Note: the PDK is modified. The flow below ran on ASAP7 with modified .lib files, in which the cells' delays, pin capacitances and power were randomly rescaled. The results are therefore not those of the original ASAP7. The other PDK files (.lef, .gds, wire RC) are unchanged.

<file path="config.mk">
export PLATFORM = asap7
export DESIGN_NAME = uart_command_controller
export DESIGN_NICKNAME = d
export VERILOG_FILES = /design/src/rtl/uart_command_pkg.sv /design/src/rtl/uart_command_controller.sv
export SDC_FILE = /design/constraint.sdc
export NUM_CORES = 1
export LEC_CHECK = 0
export ABC_CLOCK_PERIOD_IN_PS = 180
export BUFFER_PORTS_ARGS = -buffer_cell BUFx2_ASAP7_75t_R
export CAP_MARGIN = 10
export CELL_PAD_IN_SITES_DETAIL_PLACEMENT = 1
export CELL_PAD_IN_SITES_GLOBAL_PLACEMENT = 1
export CORE_MARGIN = 0.75
export CORE_UTILIZATION = 41
export CORNER = TC
export DETAILED_ROUTE_END_ITERATION = 10
export PLACE_DENSITY = 0.87
export SYNTH_ARGS = -nofsm -noshare
export SYNTH_HDL_FRONTEND = slang
export SYNTH_SLANG_ARGS = --single-unit
export TC_NLDM_LIB_FILES = /design/modified/asap7sc7p5t_AO_RVT_TT_nldm_211120.lib /design/modified/asap7sc7p5t_INVBUF_RVT_TT_nldm_220122.lib /design/modified/asap7sc7p5t_OA_RVT_TT_nldm_211120.lib /design/modified/asap7sc7p5t_SIMPLE_RVT_TT_nldm_211120.lib /design/modified/asap7sc7p5t_SEQ_RVT_TT_nldm_220123.lib
</file>
<file path="constraint.sdc">
# times in ps, capacitances in fF
create_clock -name clock -period 180 [get_ports clock]
set_input_delay 0 -clock clock [delete_from_list [all_inputs] [get_ports clock]]
set_output_delay 0 -clock clock [all_outputs]
set_load 1 [all_outputs]
</file>
<file path="src/rtl/uart_command_pkg.sv">
// rtl/uart_command_pkg.sv - shared state encoding and response codes for the UART command controller
package uart_command_pkg;

    localparam logic [2:0] ST_IDLE    = 3'd0;
    localparam logic [2:0] ST_CMD     = 3'd1;
    localparam logic [2:0] ST_DATA    = 3'd2;
    localparam logic [2:0] ST_CHECK   = 3'd3;
    localparam logic [2:0] ST_EXEC    = 3'd4;
    localparam logic [2:0] ST_RD_WAIT = 3'd5;
    localparam logic [2:0] ST_RESP    = 3'd6;

    localparam logic [7:0] ACK = 8'h06;
    localparam logic [7:0] NAK = 8'h15;
    localparam int CMD_WRITE_BIT = 7;

    function automatic logic [7:0] sat_inc(input logic [7:0] v);
        return (v == 8'hFF) ? v : v + 8'd1;
    endfunction

endpackage

</file>
<file path="src/rtl/uart_command_controller.sv">
// rtl/uart_command_controller.sv - SYNC/CMD/DATA/CHECK frame decoder, register sequencer and ACK/NAK responder
module uart_command_controller
    import uart_command_pkg::*;
#(
    parameter logic [7:0] SYNC_BYTE = 8'hA5,
    parameter int TIMEOUT_CLOCKS = 50000
) (
    input  logic       clock,
    input  logic       reset,
    input  logic       rx_valid,
    input  logic [7:0] rx_data,
    output logic [7:0] tx_data,
    output logic       tx_valid,
    input  logic       tx_ready,
    output logic [6:0] reg_addr,
    output logic [7:0] reg_wdata,
    output logic       reg_write,
    output logic       reg_read,
    input  logic [7:0] reg_rdata,
    output logic       busy,
    output logic [7:0] error_count
);

    logic [2:0] state_q, state_d;
    logic       is_write_q, is_write_d;
    logic [6:0] addr_q, addr_d;
    logic [7:0] wdata_q, wdata_d;
    logic [7:0] csum_q, csum_d;
    logic [7:0] rdata_q, rdata_d;
    logic       send_rdata_q, send_rdata_d;
    logic [7:0] tx_data_q, tx_data_d;
    logic       tx_valid_q, tx_valid_d;
    logic       reg_write_q, reg_write_d;
    logic       reg_read_q, reg_read_d;
    logic [7:0] error_count_q, error_count_d;
    logic       err_inc;

`ifdef UART_CMD_TIMEOUT_EN
    localparam int TMO_W = $clog2(TIMEOUT_CLOCKS + 1);
    logic [TMO_W-1:0] tmo_cnt_q, tmo_cnt_d;
    logic             in_frame;
    assign in_frame = (state_q == ST_CMD) || (state_q == ST_DATA) || (state_q == ST_CHECK);
`endif

    always_comb begin
        state_d       = state_q;
        is_write_d    = is_write_q;
        addr_d        = addr_q;
        wdata_d       = wdata_q;
        csum_d        = csum_q;
        rdata_d       = rdata_q;
        send_rdata_d  = send_rdata_q;
        tx_data_d     = tx_data_q;
        tx_valid_d    = tx_valid_q;
        reg_write_d   = 1'b0;
        reg_read_d    = 1'b0;
        err_inc       = 1'b0;
        error_count_d = error_count_q;

        case (state_q)
            ST_IDLE: begin
                if (rx_valid && rx_data == SYNC_BYTE) state_d = ST_CMD;
            end
            ST_CMD: begin
                if (rx_valid) begin
                    is_write_d = rx_data[CMD_WRITE_BIT];
                    addr_d     = rx_data[6:0];
                    csum_d     = rx_data;
                    state_d    = rx_data[CMD_WRITE_BIT] ? ST_DATA : ST_CHECK;
                end
            end
            ST_DATA: begin
                if (rx_valid) begin
                    wdata_d = rx_data;
                    csum_d  = csum_q ^ rx_data;
                    state_d = ST_CHECK;
                end
            end
            ST_CHECK: begin
                if (rx_valid) begin
                    if (rx_data == csum_q) begin
                        state_d     = ST_EXEC;
                        reg_write_d = is_write_q;
                        reg_read_d  = !is_write_q;
                    end else begin
                        state_d      = ST_RESP;
                        tx_valid_d   = 1'b1;
                        tx_data_d    = NAK;
                        send_rdata_d = 1'b0;
                        err_inc      = 1'b1;
                    end
                end
            end
            ST_EXEC: begin
                err_inc = rx_valid;
                if (is_write_q) begin
                    state_d      = ST_RESP;
                    tx_valid_d   = 1'b1;
                    tx_data_d    = ACK;
                    send_rdata_d = 1'b0;
                end else begin
                    state_d = ST_RD_WAIT;
                end
            end
            ST_RD_WAIT: begin
                err_inc      = rx_valid;
                rdata_d      = reg_rdata;
                state_d      = ST_RESP;
                tx_valid_d   = 1'b1;
                tx_data_d    = ACK;
                send_rdata_d = 1'b1;
            end
            ST_RESP: begin
                err_inc = rx_valid;
                if (tx_ready) begin
                    if (send_rdata_q) begin
                        tx_data_d    = rdata_q;
                        send_rdata_d = 1'b0;
                    end else begin
                        tx_valid_d = 1'b0;
                        state_d    = ST_IDLE;
                    end
                end
            end
            default: state_d = ST_IDLE;
        endcase

`ifdef UART_CMD_TIMEOUT_EN
        tmo_cnt_d = '0;
        if (in_frame && !rx_valid) begin
            if (tmo_cnt_q == TMO_W'(TIMEOUT_CLOCKS - 1)) begin
                state_d = ST_IDLE;
                err_inc = 1'b1;
            end else begin
                tmo_cnt_d = tmo_cnt_q + TMO_W'(1);
            end
        end
`endif

        if (err_inc) error_count_d = sat_inc(error_count_q);
    end

    always_ff @(posedge clock or posedge reset) begin
        if (reset) begin
            state_q       <= ST_IDLE;
            is_write_q    <= 1'b0;
            addr_q        <= '0;
            wdata_q       <= '0;
            csum_q        <= '0;
            rdata_q       <= '0;
            send_rdata_q  <= 1'b0;
            tx_data_q     <= '0;
            tx_valid_q    <= 1'b0;
            reg_write_q   <= 1'b0;
            reg_read_q    <= 1'b0;
            error_count_q <= '0;
        end else begin
            state_q       <= state_d;
            is_write_q    <= is_write_d;
            addr_q        <= addr_d;
            wdata_q       <= wdata_d;
            csum_q        <= csum_d;
            rdata_q       <= rdata_d;
            send_rdata_q  <= send_rdata_d;
            tx_data_q     <= tx_data_d;
            tx_valid_q    <= tx_valid_d;
            reg_write_q   <= reg_write_d;
            reg_read_q    <= reg_read_d;
            error_count_q <= error_count_d;
        end
    end

`ifdef UART_CMD_TIMEOUT_EN
    always_ff @(posedge clock or posedge reset) begin
        if (reset) tmo_cnt_q <= '0;
        else       tmo_cnt_q <= tmo_cnt_d;
    end
`endif

    assign tx_data     = tx_data_q;
    assign tx_valid    = tx_valid_q;
    assign reg_addr    = addr_q;
    assign reg_wdata   = wdata_q;
    assign reg_write   = reg_write_q;
    assign reg_read    = reg_read_q;
    assign busy        = (state_q != ST_IDLE);
    assign error_count = error_count_q;

endmodule

</file>
<file path="asap7_excerpts/config.mk">
# From asap7/config.mk (excerpt)
# The design's config.mk overrides what is set with ?=.
export DONT_USE_CELLS          = *x1p*_ASAP7* *xp*_ASAP7*
export DONT_USE_CELLS          += SDF* ICG*
export IO_PLACER_H             ?= M4
export IO_PLACER_V             ?= M5
export PLACE_DENSITY ?= 0.60
export MIN_ROUTING_LAYER       ?= M2
export MIN_CLK_ROUTING_LAYER   ?= M4
export MAX_ROUTING_LAYER       ?= M7
</file>
<file path="asap7_excerpts/tech.lef">
# From asap7/lef/asap7_tech_1x_201209.lef (excerpt)
LAYER M1
  TYPE ROUTING ;
  DIRECTION VERTICAL ;
  PITCH 0.036 ;
  WIDTH 0.018 ;
END M1
LAYER M2
  TYPE ROUTING ;
  DIRECTION HORIZONTAL ;
  WIDTH 0.018 ;
  PITCH 0.045 0.036 ;
END M2
LAYER M3
  TYPE ROUTING ;
  DIRECTION VERTICAL ;
  PITCH 0.036 ;
  WIDTH 0.018 ;
END M3
LAYER M4
  TYPE ROUTING ;
  DIRECTION HORIZONTAL ;
  PITCH 0.048 ;
  WIDTH 0.024 ;
END M4
LAYER M5
  TYPE ROUTING ;
  DIRECTION VERTICAL ;
  PITCH 0.048 ;
  WIDTH 0.024 ;
END M5
LAYER M6
  TYPE ROUTING ;
  DIRECTION HORIZONTAL ;
  PITCH 0.064 ;
  WIDTH 0.032 ;
END M6
LAYER M7
  TYPE ROUTING ;
  DIRECTION VERTICAL ;
  PITCH 0.064 ;
  WIDTH 0.032 ;
  TYPE ROUTING ;
  DIRECTION VERTICAL ;
END M7
# From asap7/lef/asap7sc7p5t_28_R_1x_220121a.lef (excerpt)
SITE asap7sc7p5t
  CLASS CORE ;
  SIZE 0.054 BY 0.270 ;
END asap7sc7p5t
</file>
<file path="asap7_excerpts/setRC.tcl">
# From asap7/setRC.tcl (excerpt)
# Resistance in kohm and capacitance in fF, per um of wire. Final timing uses extracted values instead.
set_layer_rc -layer M2 -resistance 4.62311E-02 -capacitance 1.84542E-01
set_layer_rc -layer M3 -resistance 3.63251E-02 -capacitance 1.53955E-01
set_layer_rc -layer M4 -resistance 2.03083E-02 -capacitance 1.89434E-01
set_layer_rc -layer M5 -resistance 1.93005E-02 -capacitance 1.71593E-01
set_layer_rc -layer M6 -resistance 1.18619E-02 -capacitance 1.76146E-01
set_layer_rc -layer M7 -resistance 1.25311E-02 -capacitance 1.47030E-01
set_wire_rc -signal -resistance 3.23151E-02 -capacitance 1.73323E-01
set_wire_rc -clock -resistance 5.13971E-02 -capacitance 1.44549E-01
</file>
<file path="asap7_excerpts/modified/cells.lib">
/* Modified .lib (not the original ASAP7 values) */
/* Excerpt of the modified library that the flow read. It holds, for a selection of cell families,
   the type with the most instances after synthesis of the first run. It also covers part of the
   worst setup path after synthesis of the first run. Delay tables are given for some arcs of that
   path, cut to the rows and columns near its slews and loads. Of an arc's conditions, only those
   that set its delay on the path are kept. The other tables are samples, cut to their first index
   points. All files have the units and conditions of the first. Other cells, attributes and tables
   are omitted. */
/* /design/modified/asap7sc7p5t_AO_RVT_TT_nldm_211120.lib (modified) */
library (asap7sc7p5t_AO_RVT_TT_nldm_211120) {
  delay_model : table_lookup;
  capacitive_load_unit (1,ff);
  leakage_power_unit : "1pW";
  time_unit : "1ps";
  voltage_unit : "1V";
  input_threshold_pct_fall : 50;
  input_threshold_pct_rise : 50;
  nom_voltage : 0.7;
  output_threshold_pct_fall : 50;
  output_threshold_pct_rise : 50;
  slew_lower_threshold_pct_fall : 10;
  slew_lower_threshold_pct_rise : 10;
  slew_upper_threshold_pct_fall : 90;
  slew_upper_threshold_pct_rise : 90;
  lu_table_template (delay_template_7x7_x1) {
    variable_1 : input_net_transition;
    variable_2 : total_output_net_capacitance;
  }
  cell (AO21x1_ASAP7_75t_R) {
    area : 0.08748;
    leakage_power () {
      value : 243.879;
    }
    pin (Y) {
      direction : output;
      function : "(A1 * A2) + (B)";
    }
    pin (A1) {
      direction : input;
      capacitance : 0.683911;
      rise_capacitance : 0.683911;
      fall_capacitance : 0.673399;
    }
    pin (A2) {
      direction : input;
      capacitance : 0.701125;
      rise_capacitance : 0.701125;
      fall_capacitance : 0.70062;
    }
    pin (B) {
      direction : input;
      capacitance : 0.702007;
      rise_capacitance : 0.694347;
      fall_capacitance : 0.702007;
    }
  }
  cell (AO21x2_ASAP7_75t_R) {
    area : 0.10206;
    pin (Y) {
      direction : output;
      function : "(A1 * A2) + (B)";
      timing () {
        related_pin : "B";
        timing_sense : positive_unate;
        timing_type : combinational;
        when : "(!A1 * A2)";
        cell_rise (delay_template_7x7_x1) {
          index_1 ("5, 10");
          index_2 ("1.44, 2.88, 5.76");
          values ( \
            "11.8809, 14.3727, 18.9169", \
            "13.26, 15.7638, 20.2931" \
          );
        }
      }
    }
    pin (A1) {
      direction : input;
      capacitance : 0.684297;
      rise_capacitance : 0.684297;
      fall_capacitance : 0.674982;
    }
    pin (A2) {
      direction : input;
      capacitance : 0.703314;
      rise_capacitance : 0.703314;
      fall_capacitance : 0.70282;
    }
    pin (B) {
      direction : input;
      capacitance : 0.704109;
      rise_capacitance : 0.695203;
      fall_capacitance : 0.704109;
    }
  }
}
/* /design/modified/asap7sc7p5t_INVBUF_RVT_TT_nldm_220122.lib (modified) */
library (asap7sc7p5t_INVBUF_RVT_TT_nldm_211120) {
  lu_table_template (delay_template_7x7_x1) {
    variable_1 : input_net_transition;
    variable_2 : total_output_net_capacitance;
  }
  cell (BUFx2_ASAP7_75t_R) {
    area : 0.0729;
    leakage_power () {
      value : 210.096;
    }
    pin (Y) {
      direction : output;
      function : "A";
      timing () {
        related_pin : "A";
        timing_sense : positive_unate;
        timing_type : combinational;
        cell_rise (delay_template_7x7_x1) {
          index_1 ("5, 10");
          index_2 ("1.44, 2.88, 5.76");
          values ( \
            "8.91233, 10.6572, 13.8016", \
            "9.84786, 11.5561, 14.7581" \
          );
        }
      }
    }
    pin (A) {
      direction : input;
      capacitance : 0.45948;
      rise_capacitance : 0.45948;
      fall_capacitance : 0.459438;
    }
  }
  cell (INVx1_ASAP7_75t_R) {
    area : 0.04374;
    leakage_power () {
      value : 114.084;
    }
    pin (Y) {
      direction : output;
      function : "!A";
      timing () {
        related_pin : "A";
        timing_sense : negative_unate;
        timing_type : combinational;
        cell_rise (delay_template_7x7_x1) {
          index_1 ("5, 10");
          index_2 ("0.72, 1.44, 2.88");
          values ( \
            "3.79893, 5.41269, 8.56653", \
            "4.78465, 6.38875, 9.5221" \
          );
        }
      }
    }
    pin (A) {
      direction : input;
      capacitance : 0.626127;
      rise_capacitance : 0.626127;
      fall_capacitance : 0.625843;
    }
  }
}
/* /design/modified/asap7sc7p5t_OA_RVT_TT_nldm_211120.lib (modified) */
library (asap7sc7p5t_OA_RVT_TT_nldm_211120) {
  lu_table_template (delay_template_7x7_x1) {
    variable_1 : input_net_transition;
    variable_2 : total_output_net_capacitance;
  }
  power_lut_template (power_template_7x7_x1) {
    variable_1 : input_transition_time;
    variable_2 : total_output_net_capacitance;
  }
  cell (OA21x2_ASAP7_75t_R) {
    area : 0.10206;
    leakage_power () {
      value : 241.838;
    }
    pin (Y) {
      direction : output;
      function : "(A1 * B) + (A2 * B)";
      timing () {
        related_pin : "A1";
        timing_sense : positive_unate;
        timing_type : combinational;
        cell_rise (delay_template_7x7_x1) {
          index_1 ("5, 10");
          index_2 ("1.44, 2.88");
          values ( \
            "18.7211, 21.9943", \
            "20.0709, 23.3419" \
          );
        }
      }
      internal_power () {
        related_pin : "B";
        when : "(!A1 * A2)";
        rise_power (power_template_7x7_x1) {
          index_1 ("5, 10, 20");
          index_2 ("1.44, 2.88, 5.76");
          values ( \
            "0.272895, 0.286082, 0.299462", \
            "0.267077, 0.279867, 0.293589", \
            "0.260502, 0.266424, 0.281327" \
          );
        }
      }
    }
    pin (A1) {
      direction : input;
      capacitance : 0.682261;
      rise_capacitance : 0.672988;
      fall_capacitance : 0.682261;
    }
    pin (A2) {
      direction : input;
      capacitance : 0.719416;
      rise_capacitance : 0.718227;
      fall_capacitance : 0.719416;
    }
    pin (B) {
      direction : input;
      capacitance : 0.704364;
      rise_capacitance : 0.704364;
      fall_capacitance : 0.695087;
    }
  }
}
/* /design/modified/asap7sc7p5t_SIMPLE_RVT_TT_nldm_211120.lib (modified) */
library (asap7sc7p5t_SIMPLE_RVT_TT_nldm_211120) {
  lu_table_template (delay_template_7x7_x1) {
    variable_1 : input_net_transition;
    variable_2 : total_output_net_capacitance;
  }
  power_lut_template (power_template_7x7_x1) {
    variable_1 : input_transition_time;
    variable_2 : total_output_net_capacitance;
  }
  cell (AND2x2_ASAP7_75t_R) {
    area : 0.08748;
    leakage_power () {
      value : 354.993;
    }
    pin (Y) {
      direction : output;
      function : "(A * B)";
      timing () {
        related_pin : "A";
        timing_sense : positive_unate;
        timing_type : combinational;
        cell_rise (delay_template_7x7_x1) {
          index_1 ("5, 10, 20");
          index_2 ("1.44, 2.88, 5.76");
          values ( \
            "11.9692, 14.1763, 18.0109", \
            "12.7153, 14.9157, 18.7651", \
            "14.1372, 16.3339, 20.1735" \
          );
        }
      }
    }
    pin (A) {
      direction : input;
      capacitance : 0.468826;
      rise_capacitance : 0.468826;
      fall_capacitance : 0.456;
    }
    pin (B) {
      direction : input;
      capacitance : 0.510532;
      rise_capacitance : 0.510244;
      fall_capacitance : 0.510532;
    }
  }
  cell (NAND2x1_ASAP7_75t_R) {
    area : 0.08748;
    leakage_power () {
      value : 194.332;
    }
    pin (Y) {
      direction : output;
      function : "(!A) + (!B)";
      timing () {
        related_pin : "B";
        timing_sense : negative_unate;
        timing_type : combinational;
        cell_rise (delay_template_7x7_x1) {
          index_1 ("5, 10, 20");
          index_2 ("0.72, 1.44");
          values ( \
            "6.14587, 8.3823", \
            "7.41826, 9.61308", \
            "9.71513, 12.2493" \
          );
        }
      }
      internal_power () {
        related_pin : "B";
        rise_power (power_template_7x7_x1) {
          index_1 ("5, 10, 20");
          index_2 ("0.72, 1.44, 2.88");
          values ( \
            "0.33156, 0.34475, 0.355432", \
            "0.318517, 0.32885, 0.340803", \
            "0.305613, 0.313475, 0.325386" \
          );
        }
      }
    }
    pin (A) {
      direction : input;
      capacitance : 1.22783;
      rise_capacitance : 1.22783;
      fall_capacitance : 1.18292;
    }
    pin (B) {
      direction : input;
      capacitance : 1.22801;
      rise_capacitance : 1.22617;
      fall_capacitance : 1.22801;
    }
  }
  cell (NOR2x1_ASAP7_75t_R) {
    area : 0.08748;
    leakage_power () {
      value : 211.722;
    }
    pin (Y) {
      direction : output;
      function : "(!A * !B)";
      timing () {
        related_pin : "A";
        timing_sense : negative_unate;
        timing_type : combinational;
        cell_rise (delay_template_7x7_x1) {
          index_1 ("5, 10, 20");
          index_2 ("0.72, 1.44");
          values ( \
            "5.12787, 6.67802", \
            "5.95863, 7.52101", \
            "7.27763, 9.01616" \
          );
        }
      }
    }
    pin (A) {
      direction : input;
      capacitance : 1.20163;
      rise_capacitance : 1.15649;
      fall_capacitance : 1.20163;
    }
    pin (B) {
      direction : input;
      capacitance : 1.22062;
      rise_capacitance : 1.22062;
      fall_capacitance : 1.21765;
    }
  }
  cell (OR2x2_ASAP7_75t_R) {
    area : 0.08748;
    leakage_power () {
      value : 357.443;
    }
    pin (Y) {
      direction : output;
      function : "(A) + (B)";
    }
    pin (A) {
      direction : input;
      capacitance : 0.435777;
      rise_capacitance : 0.426094;
      fall_capacitance : 0.435777;
    }
    pin (B) {
      direction : input;
      capacitance : 0.447857;
      rise_capacitance : 0.447857;
      fall_capacitance : 0.446821;
    }
  }
  cell (OR4x1_ASAP7_75t_R) {
    area : 0.10206;
    pin (Y) {
      direction : output;
      function : "(A) + (B) + (C) + (D)";
      timing () {
        related_pin : "B";
        timing_sense : positive_unate;
        timing_type : combinational;
        cell_fall (delay_template_7x7_x1) {
          index_1 ("20, 40");
          index_2 ("0.72, 1.44, 2.88");
          values ( \
            "23.2725, 25.7946, 29.8831", \
            "26.1497, 28.6633, 32.7769" \
          );
        }
      }
    }
    pin (A) {
      direction : input;
      capacitance : 0.51271;
      rise_capacitance : 0.51271;
      fall_capacitance : 0.509548;
    }
    pin (B) {
      direction : input;
      capacitance : 0.474595;
      rise_capacitance : 0.465324;
      fall_capacitance : 0.474595;
    }
    pin (C) {
      direction : input;
      capacitance : 0.471088;
      rise_capacitance : 0.461845;
      fall_capacitance : 0.471088;
    }
    pin (D) {
      direction : input;
      capacitance : 0.48782;
      rise_capacitance : 0.477121;
      fall_capacitance : 0.48782;
    }
  }
  cell (TIEHIx1_ASAP7_75t_R) {
    area : 0.04374;
    leakage_power () {
      value : 1.54323;
    }
    pin (H) {
      direction : output;
      function : "1";
    }
  }
  cell (XNOR2x1_ASAP7_75t_R) {
    area : 0.17496;
    pin (Y) {
      direction : output;
      function : "(A * B) + (!A * !B)";
      timing () {
        related_pin : "B";
        timing_sense : positive_unate;
        timing_type : combinational;
        when : "A";
        cell_rise (delay_template_7x7_x1) {
          index_1 ("10, 20");
          index_2 ("0.72, 1.44");
          values ( \
            "15.3833, 16.9417", \
            "17.1216, 18.6431" \
          );
        }
      }
    }
    pin (A) {
      direction : input;
      capacitance : 1.7171;
      rise_capacitance : 1.67959;
      fall_capacitance : 1.7171;
    }
    pin (B) {
      direction : input;
      capacitance : 1.71348;
      rise_capacitance : 1.70115;
      fall_capacitance : 1.71348;
    }
  }
  cell (XOR2x1_ASAP7_75t_R) {
    area : 0.17496;
    leakage_power () {
      value : 283.127;
    }
    pin (Y) {
      direction : output;
      function : "(A * !B) + (!A * B)";
    }
    pin (A) {
      direction : input;
      capacitance : 1.71647;
      rise_capacitance : 1.71647;
      fall_capacitance : 1.69814;
    }
    pin (B) {
      direction : input;
      capacitance : 1.72052;
      rise_capacitance : 1.72052;
      fall_capacitance : 1.6733;
    }
  }
}
/* /design/modified/asap7sc7p5t_SEQ_RVT_TT_nldm_220123.lib (modified) */
library (asap7sc7p5t_SEQ_RVT_TT_nldm_220123) {
  lu_table_template (delay_template_7x7) {
    variable_1 : input_net_transition;
    variable_2 : total_output_net_capacitance;
  }
  power_lut_template (passive_power_template_7x1) {
    variable_1 : input_transition_time;
  }
  cell (DFFASRHQNx1_ASAP7_75t_R) {
    area : 0.37908;
    leakage_power () {
      value : 568.453;
    }
    pin (QN) {
      direction : output;
      function : "IQN";
      timing () {
        related_pin : "CLK";
        timing_sense : non_unate;
        timing_type : rising_edge;
        cell_fall (delay_template_7x7) {
          index_1 ("5, 10");
          index_2 ("1.44, 2.88, 5.76");
          values ( \
            "48.8317, 56.4615, 67.7421", \
            "50.2806, 57.9141, 69.1946" \
          );
        }
      }
    }
    pin (CLK) {
      direction : input;
      capacitance : 0.50456;
      rise_capacitance : 0.50456;
      fall_capacitance : 0.502595;
      internal_power () {
        when : "(!D * !RESETN * !SETN * !QN)";
        rise_power (passive_power_template_7x1) {
          index_1 ("5, 10");
          values ( \
            "0.355129, 0.351264" \
          );
        }
      }
    }
    pin (D) {
      direction : input;
      capacitance : 0.61223;
      rise_capacitance : 0.61223;
      fall_capacitance : 0.609043;
    }
    pin (RESETN) {
      direction : input;
      capacitance : 0.806371;
      rise_capacitance : 0.806371;
      fall_capacitance : 0.803683;
    }
    pin (SETN) {
      direction : input;
      capacitance : 1.1766;
      rise_capacitance : 1.17419;
      fall_capacitance : 1.1766;
    }
    ff (IQN,IQNN) {
      clear : "!SETN";
      clocked_on : "CLK";
      next_state : "!D";
      preset : "!RESETN";
    }
  }
}
</file>
# results with the modified .lib
# Use of the excerpt's cells after synthesis of the first run
# synth_cells_by_type
cell	n	area_um2
INVx1	58	2.537
DFFASRHQNx1	55	20.849
NAND2x1	32	2.799
OA21x2	26	2.654
AO21x1	15	1.312
OR2x2	11	0.962
BUFx2	9	0.656
XOR2x1	8	1.400
NOR2x1	8	0.700
AND2x2	5	0.437
XNOR2x1	4	0.700
OR4x1	4	0.408
AO21x2	2	0.204
TIEHIx1	1	0.044
other types (22)	63	7.450
all cells	301	43.113

# Worst setup path after synthesis of the first run, arc by arc
# OpenSTA, ideal clock, no wires.
# synth_path_start
kind	reg-to-reg
launch_clock_arrival_ps	0.0
# synth_path_arcs
cell	arc	edges	input_slew_ps	fanout	load_fF	cell_delay_ps	out_arrival_ps
DFFASRHQNx1	CLK->QN	rise->fall	0.0	5	3.77	58.5	58.5
OR4x1	B->Y	fall->fall	36.8	4	2.73	31.9	90.4
OR5x1	E->Y	fall->fall	17.3	1	1.23	31.7	122.1
NAND2x1	B->Y	fall->rise	12.5	1	0.70	7.9	130.0
AO21x2	B->Y	rise->rise	9.0	5	3.82	17.0	146.9
OR4x1	D->Y	rise->rise	16.7	1	1.70	14.2	161.2
XNOR2x1	B->Y	rise->rise	11.6	1	0.61	15.4	176.6
# synth_path_end
t_arrival_ps	176.6
required_ps	163.5
slack_ps	-13.1

# results with the modified .lib
==> run summary, run 1 <==
CTS clk-pin slew, worst paths -> 28 ps
maxcap violations -> 0
asr flop ratio synth -> 100%
Max Buffers Root-to-Sink -> 2
gpl congestion -> 0.556
Hold WS -> 1.10 ps
Max IR drop VDD -> 0.0142 V
post-synthesis sequential area ratio -> 48.4%
number of routed nets with antenna violations -> 0
adder-cell share of the synthesized area -> 0%
initial cell density of the core -> 42.3%
Critical Path Start Type -> flop
P_leak -> 79.6 nW
Hold Crit Depth -> 4
Slew headroom -> 86.6%
Period minus WS final -> 193 ps
global-route wire length before repair -> 1690 um
Root Buffer -> BUFx2
main area contributors after synthesis -> DFFASRHQNx1 48%, NAND2x1 6.5%, OA21x2 6.2%
register bit total from synthesis -> 55
number of vias per cell -> 6.00
Final Skew -> 4.32 ps
part of the cycle the worst path needs -> 107%
Layout area overhead -> 38.6%
combinational family with the most area after synthesis -> simple AND/OR/NAND/NOR gates
Distinct cells, synth -> 36
CTS Sinks -> 55
GRT overflow -> 0
Netlist Area Pre-Place -> 43.1 um^2
TritonCTS Buffers -> 5
power per cell area -> 41000 nW/um^2
syn_area_per_cell -> 0.143 um^2
CP max stage cell -> DFFASRHQNx1
worst slew pin tran -> 42.8 ps
Yosys top cell area share -> 48.4%
share of cells above drive strength 1 -> 45.6%
Clock power frac -> 6.9%
commonest non-fill, non-tap cell in the layout -> BUFx2
largest net degree at the start of global routing -> 25
area share of and/or/nand/nor cells after synthesis -> 18.8%
# DRC -> 0
crit path DAT -> 219 ps
Comb power frac -> 57.7%
Max FO, Critical Path -> 4
final hold vios -> 0
P_int -> 0.00164 W
ant diodes -> 0
CP Class -> reg2reg
WL M4 -> 86 um
H-tree levels -> 2
DR iter-0 viols -> 54
compound-gate portion of the synthesized area -> 17.9%
most frequent cells in the layout -> 114 x BUFx2, 57 x INVx1, 55 x DFFASRHQNx1, 55 x TIEHIx1, 40 x BUFx3
Die X -> 11.8 um
die area -> 138 um^2
Final Power -> 0.00245 W
Total Routing Usage GR -> 9.59%
final cell count without fillers -> 576
DR WL/cell -> 1.87 um
Final setup viols -> 19
XOR/XNOR share of the synthesized area -> 4.87%
top_reg_cell synth -> DFFASRHQNx1
core area -> 102 um^2
Ys Warns -> 1
final wirelength -> 1080 um
Hold WC Path Type -> in2reg
Die Span Y -> 11.8 um
CP Capture Type -> flop
num rows -> 37
HPWL Detailed -> 678 um
failing checks -> setup timing
switching pwr -> 0.000808 W
Setup WS post-layout -> -12.9 ps
Syn Inst Count -> 301
largest stage delay on the critical path -> 58 ps
worst skew pair latency -> 31 ps
Data required, critical path -> 206 ps
clock tree from TritonCTS -> built
routed vias -> 3457
# nets final -> 521
wl on M2 -> 378 um
switching portion of total power -> 33.0%
Worst Reg-to-Reg Cells -> 8
vias in the first global route -> 3427
Reg power frac -> 35.4%
fin util -> 58.6%
RSZ-0062 raised after global routing -> true
worst slack at placement -> -10.2 ps
critical path cell sequence -> XOR2x1 -> AND4x2 -> AND4x1 -> AO21x1 -> BUFx3 -> BUFx6f -> AOI211x1 -> AO21x2
Achievable Freq -> 5180 MHz
Pins Over Slew Limit -> 0
status -> finished with violations
Placed Cells -> 503
# IOs -> 55
M3 wire len -> 579 um
IO buf count -> 54
DR pass1 iterations -> 4
biggest area consumer among synthesized cells -> DFFASRHQNx1
cells in the mapped netlist, drive strengths merged, types with 6 or more instances:
master	instances
INV	58
DFFASRHQN	55
NAND2	33
OA21	26
BUF	18
AO21	17
OR2	12
AO32	9
OR3	9
NOR2	8
XOR2	8
AND2	6
OAI21	6
critical path, delay by kind of cell, from the launching register on:
family | cells | cell delay, ps
AOI/OAI and AO/OA | 3 | 42
DFF | 1 | 58
buffers and inverters | 2 | 23
xor gates and xnor gates | 1 | 18
and+or+nand+nor | 2 | 45
layer usage:
layer	track usage (%)	up-vias	share of wire, %
M2	20.8	1936	35
M7	0	-	0
M4	2.25	40	8.0
M6	0	0	0
M5	2.40	0	2.9
M1	-	1284	-
M3	21.2	197	54
kinds of logic (layout without fill, tap and decap cells):
logic type             Yosys count  count (layout)
AO/OA/AOI/OAI                   71              71
XOR/XNOR                        12              12
buffers and inverters           76             223
flip-flops                      55              55
other                            1              55
AND/OR/NAND/NOR                 86              86
registers in the layout, summed over array words and instances, names as in the netlist, 3 cells and up:
signal,flops
csum_q,8
error_count,8
rdata_q,8
reg_addr,7
reg_wdata,8
state_q,3
tx_data,8
path summary, 6_finish.rpt:
| kind | slack [ps] | start | endpoint |
|---|---|---|---|
| worst max-delay path | -13 | csum_q[7] | tx_data[1] |
| worst max register to register | -13 | csum_q[7] | tx_data[1] |
| worst min register to register | 47 | error_count[7] | error_count[7] |
| min in group asynchronous | 7 | reset | csum_q[6] |
| worst min-delay path | 1 | rx_data[4] | csum_q[4] |
| max in group asynchronous | 147 | reset | reg_addr[1] |
cell type report:
| class | instances | area [um^2] |
|---|---|---|
| Fill cell | 765 | 42.2 |
| Sequential cell | 55 | 20.8 |
| Multi-Input combinational cell | 169 | 18.5 |
| Timing Repair Buffer | 157 | 12.7 |
| Inverter | 58 | 2.55 |
| Tie cell | 55 | 2.41 |
| Tap cell | 74 | 2.16 |
| Clock buffer | 7 | 0.539 |
| Clock inverter | 1 | 0.0729 |
timing repair:
| item | 4_1_cts | 5_1_grt |
|---|---|---|
| setup buffers | 8 | 2 |
| hold buffers | 55 | 0 |
| pin swaps | 9 | 7 |
| endpoints found under the hold margin | 49 | 0 |
| resized for setup | 4 | 7 |
| endpoints found under the setup margin | 18 | 28 |
metrics by stage:
stage / instance area [um^2] / setup TNS, ps
floorplan: 45.5 / -102
detailed placement: 53.5 / -101
global placement: 53.5 / -51.1
global route: 59.7 / -229
CTS: 59.3 / -127
finish: 59.7 / -164
power groups by stage:
stage | sequential [W] | combinational, W | clock (W)
global route | 0.000876 | 0.00146 | 0.000178
CTS | 0.000862 | 0.00136 | 0.000168
detailed placement | 0.000890 | 0.00120 | 0
global placement | 0.000884 | 0.00118 | 0
finish | 0.000867 | 0.00141 | 0.000169
floorplan | 0.000892 | 0.000880 | 0
Power figures use the tool's default switching activity.
==> inputs of run 2 (changes only) <==
--- a/config.mk
+++ b/config.mk
@@ -13,8 +13,9 @@
 export CORE_MARGIN = 0.75
 export CORE_UTILIZATION = 41
 export CORNER = TC
+export CTS_CLUSTER_DIAMETER = 8
 export DETAILED_ROUTE_END_ITERATION = 10
-export PLACE_DENSITY = 0.87
+export PLACE_DENSITY_LB_ADDON = 0.1
 export SYNTH_ARGS = -nofsm -noshare
 export SYNTH_HDL_FRONTEND = slang
 export SYNTH_SLANG_ARGS = --single-unit
# results with the modified .lib
==> run 2 against run 1 <==
Clock skew shrank 0.56 ps. Core utilization grew 1.5 points. The run ends with hold timing, setup timing unresolved. Cell count grew 2.1%. First-iteration DRC count shrank 17%. Via count shrank 3.4%. Clock-buffer cell count grew 1. Design area grew 2.6%. Critical path depth grew 1. Global-route usage shrank 1.0 points.
==> run summary, run 2 (synthesized netlist as in run 1, its figures left out) <==
DR pass1 iterations -> 4 (unchanged)
IO buf count -> 54 (unchanged)
Hold WS -> -3.04 ps (-4.14 ps)
RR Startpoint -> csum_q[2]
Crit. Startpoint -> csum_q[2]
status -> finished with violations
Achievable Freq -> 5400 MHz (+4.1%)
HPWL Detailed -> 619 um (-8.7%)
crit path DAT -> 213 ps (-6 ps)
TritonCTS Buffers -> 5 (unchanged)
maxcap violations -> 0 (unchanged)
DR iter-0 viols -> 45 (-17%)
number of routed nets with antenna violations -> 0 (unchanged)
H-tree levels -> 2 (unchanged)
Hold WC Path Type -> in2async
grt M3 use -> 16.6% (-4.6 points)
Total Routing Usage GR -> 8.57% (-1.0 points)
# IOs -> 55 (unchanged)
Pins Over Slew Limit -> 0 (unchanged)
Die Span Y -> 11.8 um (unchanged)
global-route wire length before repair -> 1530 um (-9.3%)
P_leak -> 83.8 nW (+5.3%)
CP max stage cell -> DFFASRHQNx1
largest stage delay on the critical path -> 49 ps (-9 ps)
gpl congestion -> 0.558 (+0.27%)
CTS Sinks -> 55 (unchanged)
CP Capture Type -> flop
routed vias -> 3338 (-3.4%)
die area -> 138 um^2 (unchanged)
vias in the first global route -> 3253 (-5.1%)
core area -> 102 um^2 (unchanged)
Data required, critical path -> 208 ps (+2 ps)
worst skew pair latency -> 31 ps (about the same)
Filler Cell Count -> 805 (+5.2%)
initial cell density of the core -> 42.3% (unchanged)
# nets final -> 533 (+2.3%)
Period minus WS final -> 185 ps (-7.64 ps)
Top delay family on crit path -> flip-flops
share of cells above drive strength 1 -> 46.3% (+0.69 points)
Critical Path Start Type -> flop
number of vias per cell -> 5.68 (-5.4%)
Final Power -> 0.00257 W (+4.9%)
GR Layer Usage M2 -> 21.2% (+0.45 points)
Post-Layout Inst Area -> 61.3 um^2 (+2.6%)
ant diodes -> 0 (unchanged)
Final setup viols -> 13 (-6)
Max IR drop VDD -> 0.0127 V (-11%)
Die X -> 11.8 um (unchanged)
power per cell area -> 41900 nW/um^2 (+2.2%)
critical path cell sequence -> BUFx3 -> XOR2x1 -> AND4x2 -> AND4x1 -> AO21x1 -> BUFx3 -> BUFx6f -> AOI211x1 -> AO21x2
worst slew pin tran -> 114 ps (+70.8 ps)
GRT overflow -> 0 (unchanged)
failing checks -> hold timing, setup timing
Setup WS post-layout -> -5.28 ps (+7.64 ps)
gr busiest metal -> M2
worst path bufs/invs -> 3 (+1)
Post-DP Area -> 53.7 um^2 (+0.33%)
Slew headroom -> 64.5% (-22 points)
final hold vios -> 3 (+3)
commonest non-fill, non-tap cell in the layout -> BUFx2
Root Buffer -> BUFx2
clock tree from TritonCTS -> built
most frequent cells in the layout -> 116 x BUFx2, 58 x INVx1, 55 x DFFASRHQNx1, 55 x TIEHIx1, 50 x BUFx3
Max FO, Critical Path -> 4 (unchanged)
CTS clk-pin slew, worst paths -> 28 ps (about the same)
final wirelength -> 927 um (-14%)
GRT M4 Usage -> 2.37% (+0.12 points)
DR WL/cell -> 1.58 um (-16%)
CP dominant cell by count -> BUFx3
Final Skew -> 3.77 ps (-0.555 ps)
part of the cycle the worst path needs -> 103% (-4.2 points)
num rows -> 37 (unchanged)
CP Class -> reg2reg
Max Buffers Root-to-Sink -> 2 (unchanged)
# DRC -> 0 (unchanged)
RSZ-0062 raised after global routing -> true
largest net degree at the start of global routing -> 56 (+120%)
Layout area overhead -> 42.2%
[run 2: cell types whose count changed in the layout (fill, tap and decap cells not counted), moves of 2 or more]
| cell | before | now |
|---|---|---|
| BUFx2 | 114 | 116 |
| BUFx24 | 0 | 2 |
| BUFx3 | 40 | 50 |
| NAND2x1 | 28 | 31 |
| NAND2x2 | 5 | 2 |
[run 2: layout make-up]
cell class	count	area (um^2)	share of cell area, %
Clock buffer	8	1.33	2.16
Inverter	58	2.54	4.14
Multi-Input combinational cell	169	18.4	30.0
Sequential cell	55	20.8	34.0
Tap cell	74	2.16	3.52
Tie cell	55	2.41	3.92
Timing Repair Buffer	169	13.7	22.3
[run 2: per-layer routing]
metal  vias up  wire length (um)
M6           0                 0
M7           -                 0
M5           0                26
M1        1307                 -
M2        1842               382
M4          34                69
M3         155               449
[run 2: where the power goes]
| part | internal (W) | switching (W) | total, W |
|---|---|---|---|
| combinational | 0.000866 | 0.000574 | 0.00144 |
| sequential | 0.000763 | 0.0000865 | 0.000850 |
| clock | 0.000156 | 0.000122 | 0.000278 |
| total | 0.00179 | 0.000783 | 0.00257 |
[run 2: metrics by stage]
| stage | setup WS, ps | util, % | cells | TNS (ps) |
|---|---|---|---|---|
| 2_1_floorplan | -11.9 | - | 355 | -102 |
| 3_3_place_gp | -6.27 | 52.7 | 505 | -41.8 |
| 3_5_place_dp | -8.98 | 52.7 | 505 | -75.5 |
| 4_1_cts | -10.2 | 59.3 | 579 | -91.1 |
| 5_1_grt | -9.83 | 60.1 | 588 | -106 |
| 6_report | -5.28 | 60.1 | 588 | -36.7 |
[run 2: worst paths after layout]
path,endpoint,slack (ps),cells after the start
max in group asynchronous,rdata_q[7],146,5
worst max-delay path,tx_data[1],-5,9
worst max register to register,tx_data[1],-5,9
worst min register to register,tx_data[0],47,1
worst min-delay path,reg_wdata[2],-3,5
min in group clock,reg_addr[0],2,5
[run 2: worst reg2reg max path: stages (launching register included)]
cell         delay, ps
DFFASRHQNx1         49
BUFx3               11
XOR2x1              14
AND4x2              23
AND4x1              20
AO21x1              15
BUFx3               11
BUFx6f              10
AOI211x1             9
AO21x2              21
[run 2: what timing repair did]
action	in CTS	in global routing
setup endpoints to repair	18	26
endpoints found under the hold margin	91	2
gates resized for setup	5	2
setup buffers	11	7
hold buffers	55	2
pin swaps	17	10
==> inputs of run 3 (changes only) <==
--- a/config.mk
+++ b/config.mk
@@ -15,7 +15,7 @@
 export CORNER = TC
 export CTS_CLUSTER_DIAMETER = 8
 export DETAILED_ROUTE_END_ITERATION = 10
-export PLACE_DENSITY_LB_ADDON = 0.1
+export PLACE_DENSITY = 0.82
 export SYNTH_ARGS = -nofsm -noshare
 export SYNTH_HDL_FRONTEND = slang
 export SYNTH_SLANG_ARGS = --single-unit
# results with the modified .lib
==> run 3 against run 2 <==
The flow finishes with violations (setup timing). First-iteration DRC count up 89%. Power decreased by 5.9%. Global-route usage rose by 0.41 points. Non-clock buffer count is 7 lower. Design area down 2.6%. Largest cell class unchanged. Largest power group unchanged.
==> run summary, run 3 (synthesized netlist as in run 1, its figures left out) <==
IO buf count -> 54 (unchanged)
Hold WC Path Type -> in2reg
worst reg-to-reg setup slack -> -11 ps (-6 ps)
Die X -> 11.8 um (unchanged)
largest net degree at the start of global routing -> 56 (unchanged)
ant diodes -> 0 (unchanged)
worst slew pin tran -> 113 ps (-0.463 ps)
# IOs -> 55 (unchanged)
worst skew pair latency -> 31 ps (about the same)
Crit. Startpoint -> csum_q[5]
reg2reg end -> tx_valid
routed vias -> 3372 (+1.0%)
CTS clk-pin slew, worst paths -> 28 ps (about the same)
CP max stage cell -> DFFASRHQNx1
Root Buffer -> BUFx2
failing checks -> setup timing
commonest non-fill, non-tap cell in the layout -> BUFx2
number of routed nets with antenna violations -> 0 (unchanged)
gpl congestion -> 0.552 (-1.1%)
HPWL Detailed -> 653 um (+5.5%)
crit path capture -> tx_valid
Final Skew -> 4.19 ps (+0.420 ps)
TritonCTS Buffers -> 5 (unchanged)
Hold WS -> 4.80 ps (+7.84 ps)
stages on the worst setup path -> 9 (unchanged)
Setup WS post-layout -> -11.3 ps (-6.03 ps)
Post-DP Area -> 53.7 um^2 (about the same)
largest stage delay on the critical path -> 50 ps (about the same)
Max IR drop VDD -> 0.0118 V (-6.7%)
critical path cell sequence -> BUFx3 -> XOR2x1 -> AND4x2 -> AND4x1 -> AO21x1 -> BUFx3 -> BUFx6f -> OAI21x1 -> OAI21x1
# DRC -> 0 (unchanged)
final hold vios -> 0 (-3)
CTS Sinks -> 55 (unchanged)
number of vias per cell -> 5.80 (+2.2%)
Data required, critical path -> 195 ps (-13 ps)
CP Capture Type -> flop
DR pass1 iterations -> 4 (unchanged)
Max Buffers Root-to-Sink -> 2 (unchanged)
RR Startpoint -> csum_q[5]
power per cell area -> 40500 nW/um^2 (-3.4%)
Worst Reg-to-Reg Cells -> 9 (unchanged)
Critical Path Start Type -> flop
Die Span Y -> 11.8 um (unchanged)
part of the cycle the worst path needs -> 106% (+3.4 points)
status -> finished with violations
Layout area overhead -> 38.6%
P_leak -> 80.0 nW (-4.6%)
share of cells above drive strength 1 -> 45.4% (-0.94 points)
worst path bufs/invs -> 3 (unchanged)
global-route wire length before repair -> 1590 um (+3.7%)
Total Routing Usage GR -> 8.99% (+0.41 points)
DR iter-0 viols -> 85 (+89%)
initial cell density of the core -> 42.3% (unchanged)
worst slack at placement -> -12.0 ps (-2.97 ps)
DR WL/cell -> 1.71 um (+8.5%)
maxcap violations -> 0 (unchanged)
core area -> 102 um^2 (unchanged)
crit path DAT -> 207 ps (-7 ps)
Slew headroom -> 64.6% (+0.14 points)
final wirelength -> 994 um (+7.2%)
Post-Layout Inst Area -> 59.7 um^2 (-2.6%)
num rows -> 37 (unchanged)
Final setup viols -> 15 (+2)
Max FO, Critical Path -> 3 (-1)
Top delay family on crit path -> flip-flops
Period minus WS final -> 191 ps (+6.03 ps)
clock tree from TritonCTS -> built
CP Class -> reg2reg
vias in the first global route -> 3384 (+4.0%)
RSZ-0062 raised after global routing -> true
GRT overflow -> 0 (unchanged)
Achievable Freq -> 5230 MHz (-3.2%)
die area -> 138 um^2 (unchanged)
# nets final -> 526 (-1.3%)
final cell count without fillers -> 581 (-1.2%)
H-tree levels -> 2 (unchanged)
Placed Cells -> 506 (+0.20%)
most frequent cells in the layout -> 113 x BUFx2, 57 x INVx1, 55 x DFFASRHQNx1, 55 x TIEHIx1, 48 x BUFx3
Pins Over Slew Limit -> 0 (unchanged)
==> run 3: changes by cell type in the layout (fill, tap and decap cells not counted), sizes merged <==
cell,before,now
BUF,177,170
==> run 3: worst min path at each step <==
stage / startpoint / endpoint / slack, ps / cells after the start
after floorplan: rx_valid / state_q[2] / 3 / 2
after global placement: rx_valid / state_q[2] / 18 / 3
after detailed placement: rx_valid / state_q[2] / 18 / 3
after CTS: rx_data[3] / csum_q[3] / 0.03 / 4
after global routing: reg_rdata[7] / rdata_q[7] / 3 / 5
final: reg_rdata[7] / rdata_q[7] / 5 / 5
==> run 3: per-stage QoR <==
stage / power (W) / setup TNS (ps) / util (%)
after floorplan: 0.00177 / -102 / -
after global placement: 0.00209 / -26.8 / 52.7
after detailed placement: 0.00211 / -99.7 / 52.7
after CTS: 0.00238 / -45.9 / 57.9
after global routing: 0.00250 / -159 / 58.6
final: 0.00242 / -114 / 58.6
==> run 3: area by class of cell <==
| class | count | area [um^2] |
|---|---|---|
| fill | 783 | 42.2 |
| sequential | 55 | 20.8 |
| multi-input combinational | 169 | 18.0 |
| timing repair buffer | 162 | 13.0 |
| inverter | 58 | 2.55 |
| tie | 55 | 2.41 |
| tap | 74 | 2.16 |
| clock buffer | 8 | 0.744 |
==> run 3: power breakdown <==
group | switching (W) | internal [W] | leakage [nW]
sequential | 0.0000883 | 0.000763 | 19.4
clock | 0.000117 | 0.0000700 | 1.31
combinational | 0.000567 | 0.000812 | 59.3
total | 0.000772 | 0.00165 | 80.0
==> run 3: worst min-delay path, cell delays in order <==
cell and delay [ps]:
BUFx2 8, BUFx2 8, BUFx2 8, OA21x2 19, BUFx2 9
==> run 3: per-layer routing <==
| metal | share of wire [%] | global-route usage, % | routed length (um) | up-vias |
|---|---|---|---|---|
| M1 | - | - | - | 1294 |
| M4 | 9.9 | 2.49 | 98 | 36 |
| M7 | 0 | 0 | 0 | - |
| M5 | 2.7 | 2.31 | 27 | 0 |
| M6 | 0 | 0 | 0 | 0 |
| M2 | 35 | 20.2 | 351 | 1828 |
| M3 | 52 | 18.9 | 516 | 214 |
==> run 3: timing repair <==
item	CTS	global route
endpoints found under the setup margin	18	26
endpoints found under the hold margin	88	3
pin swaps	16	11
setup buffers	9	4
hold buffers	51	3
resized for setup	2	3
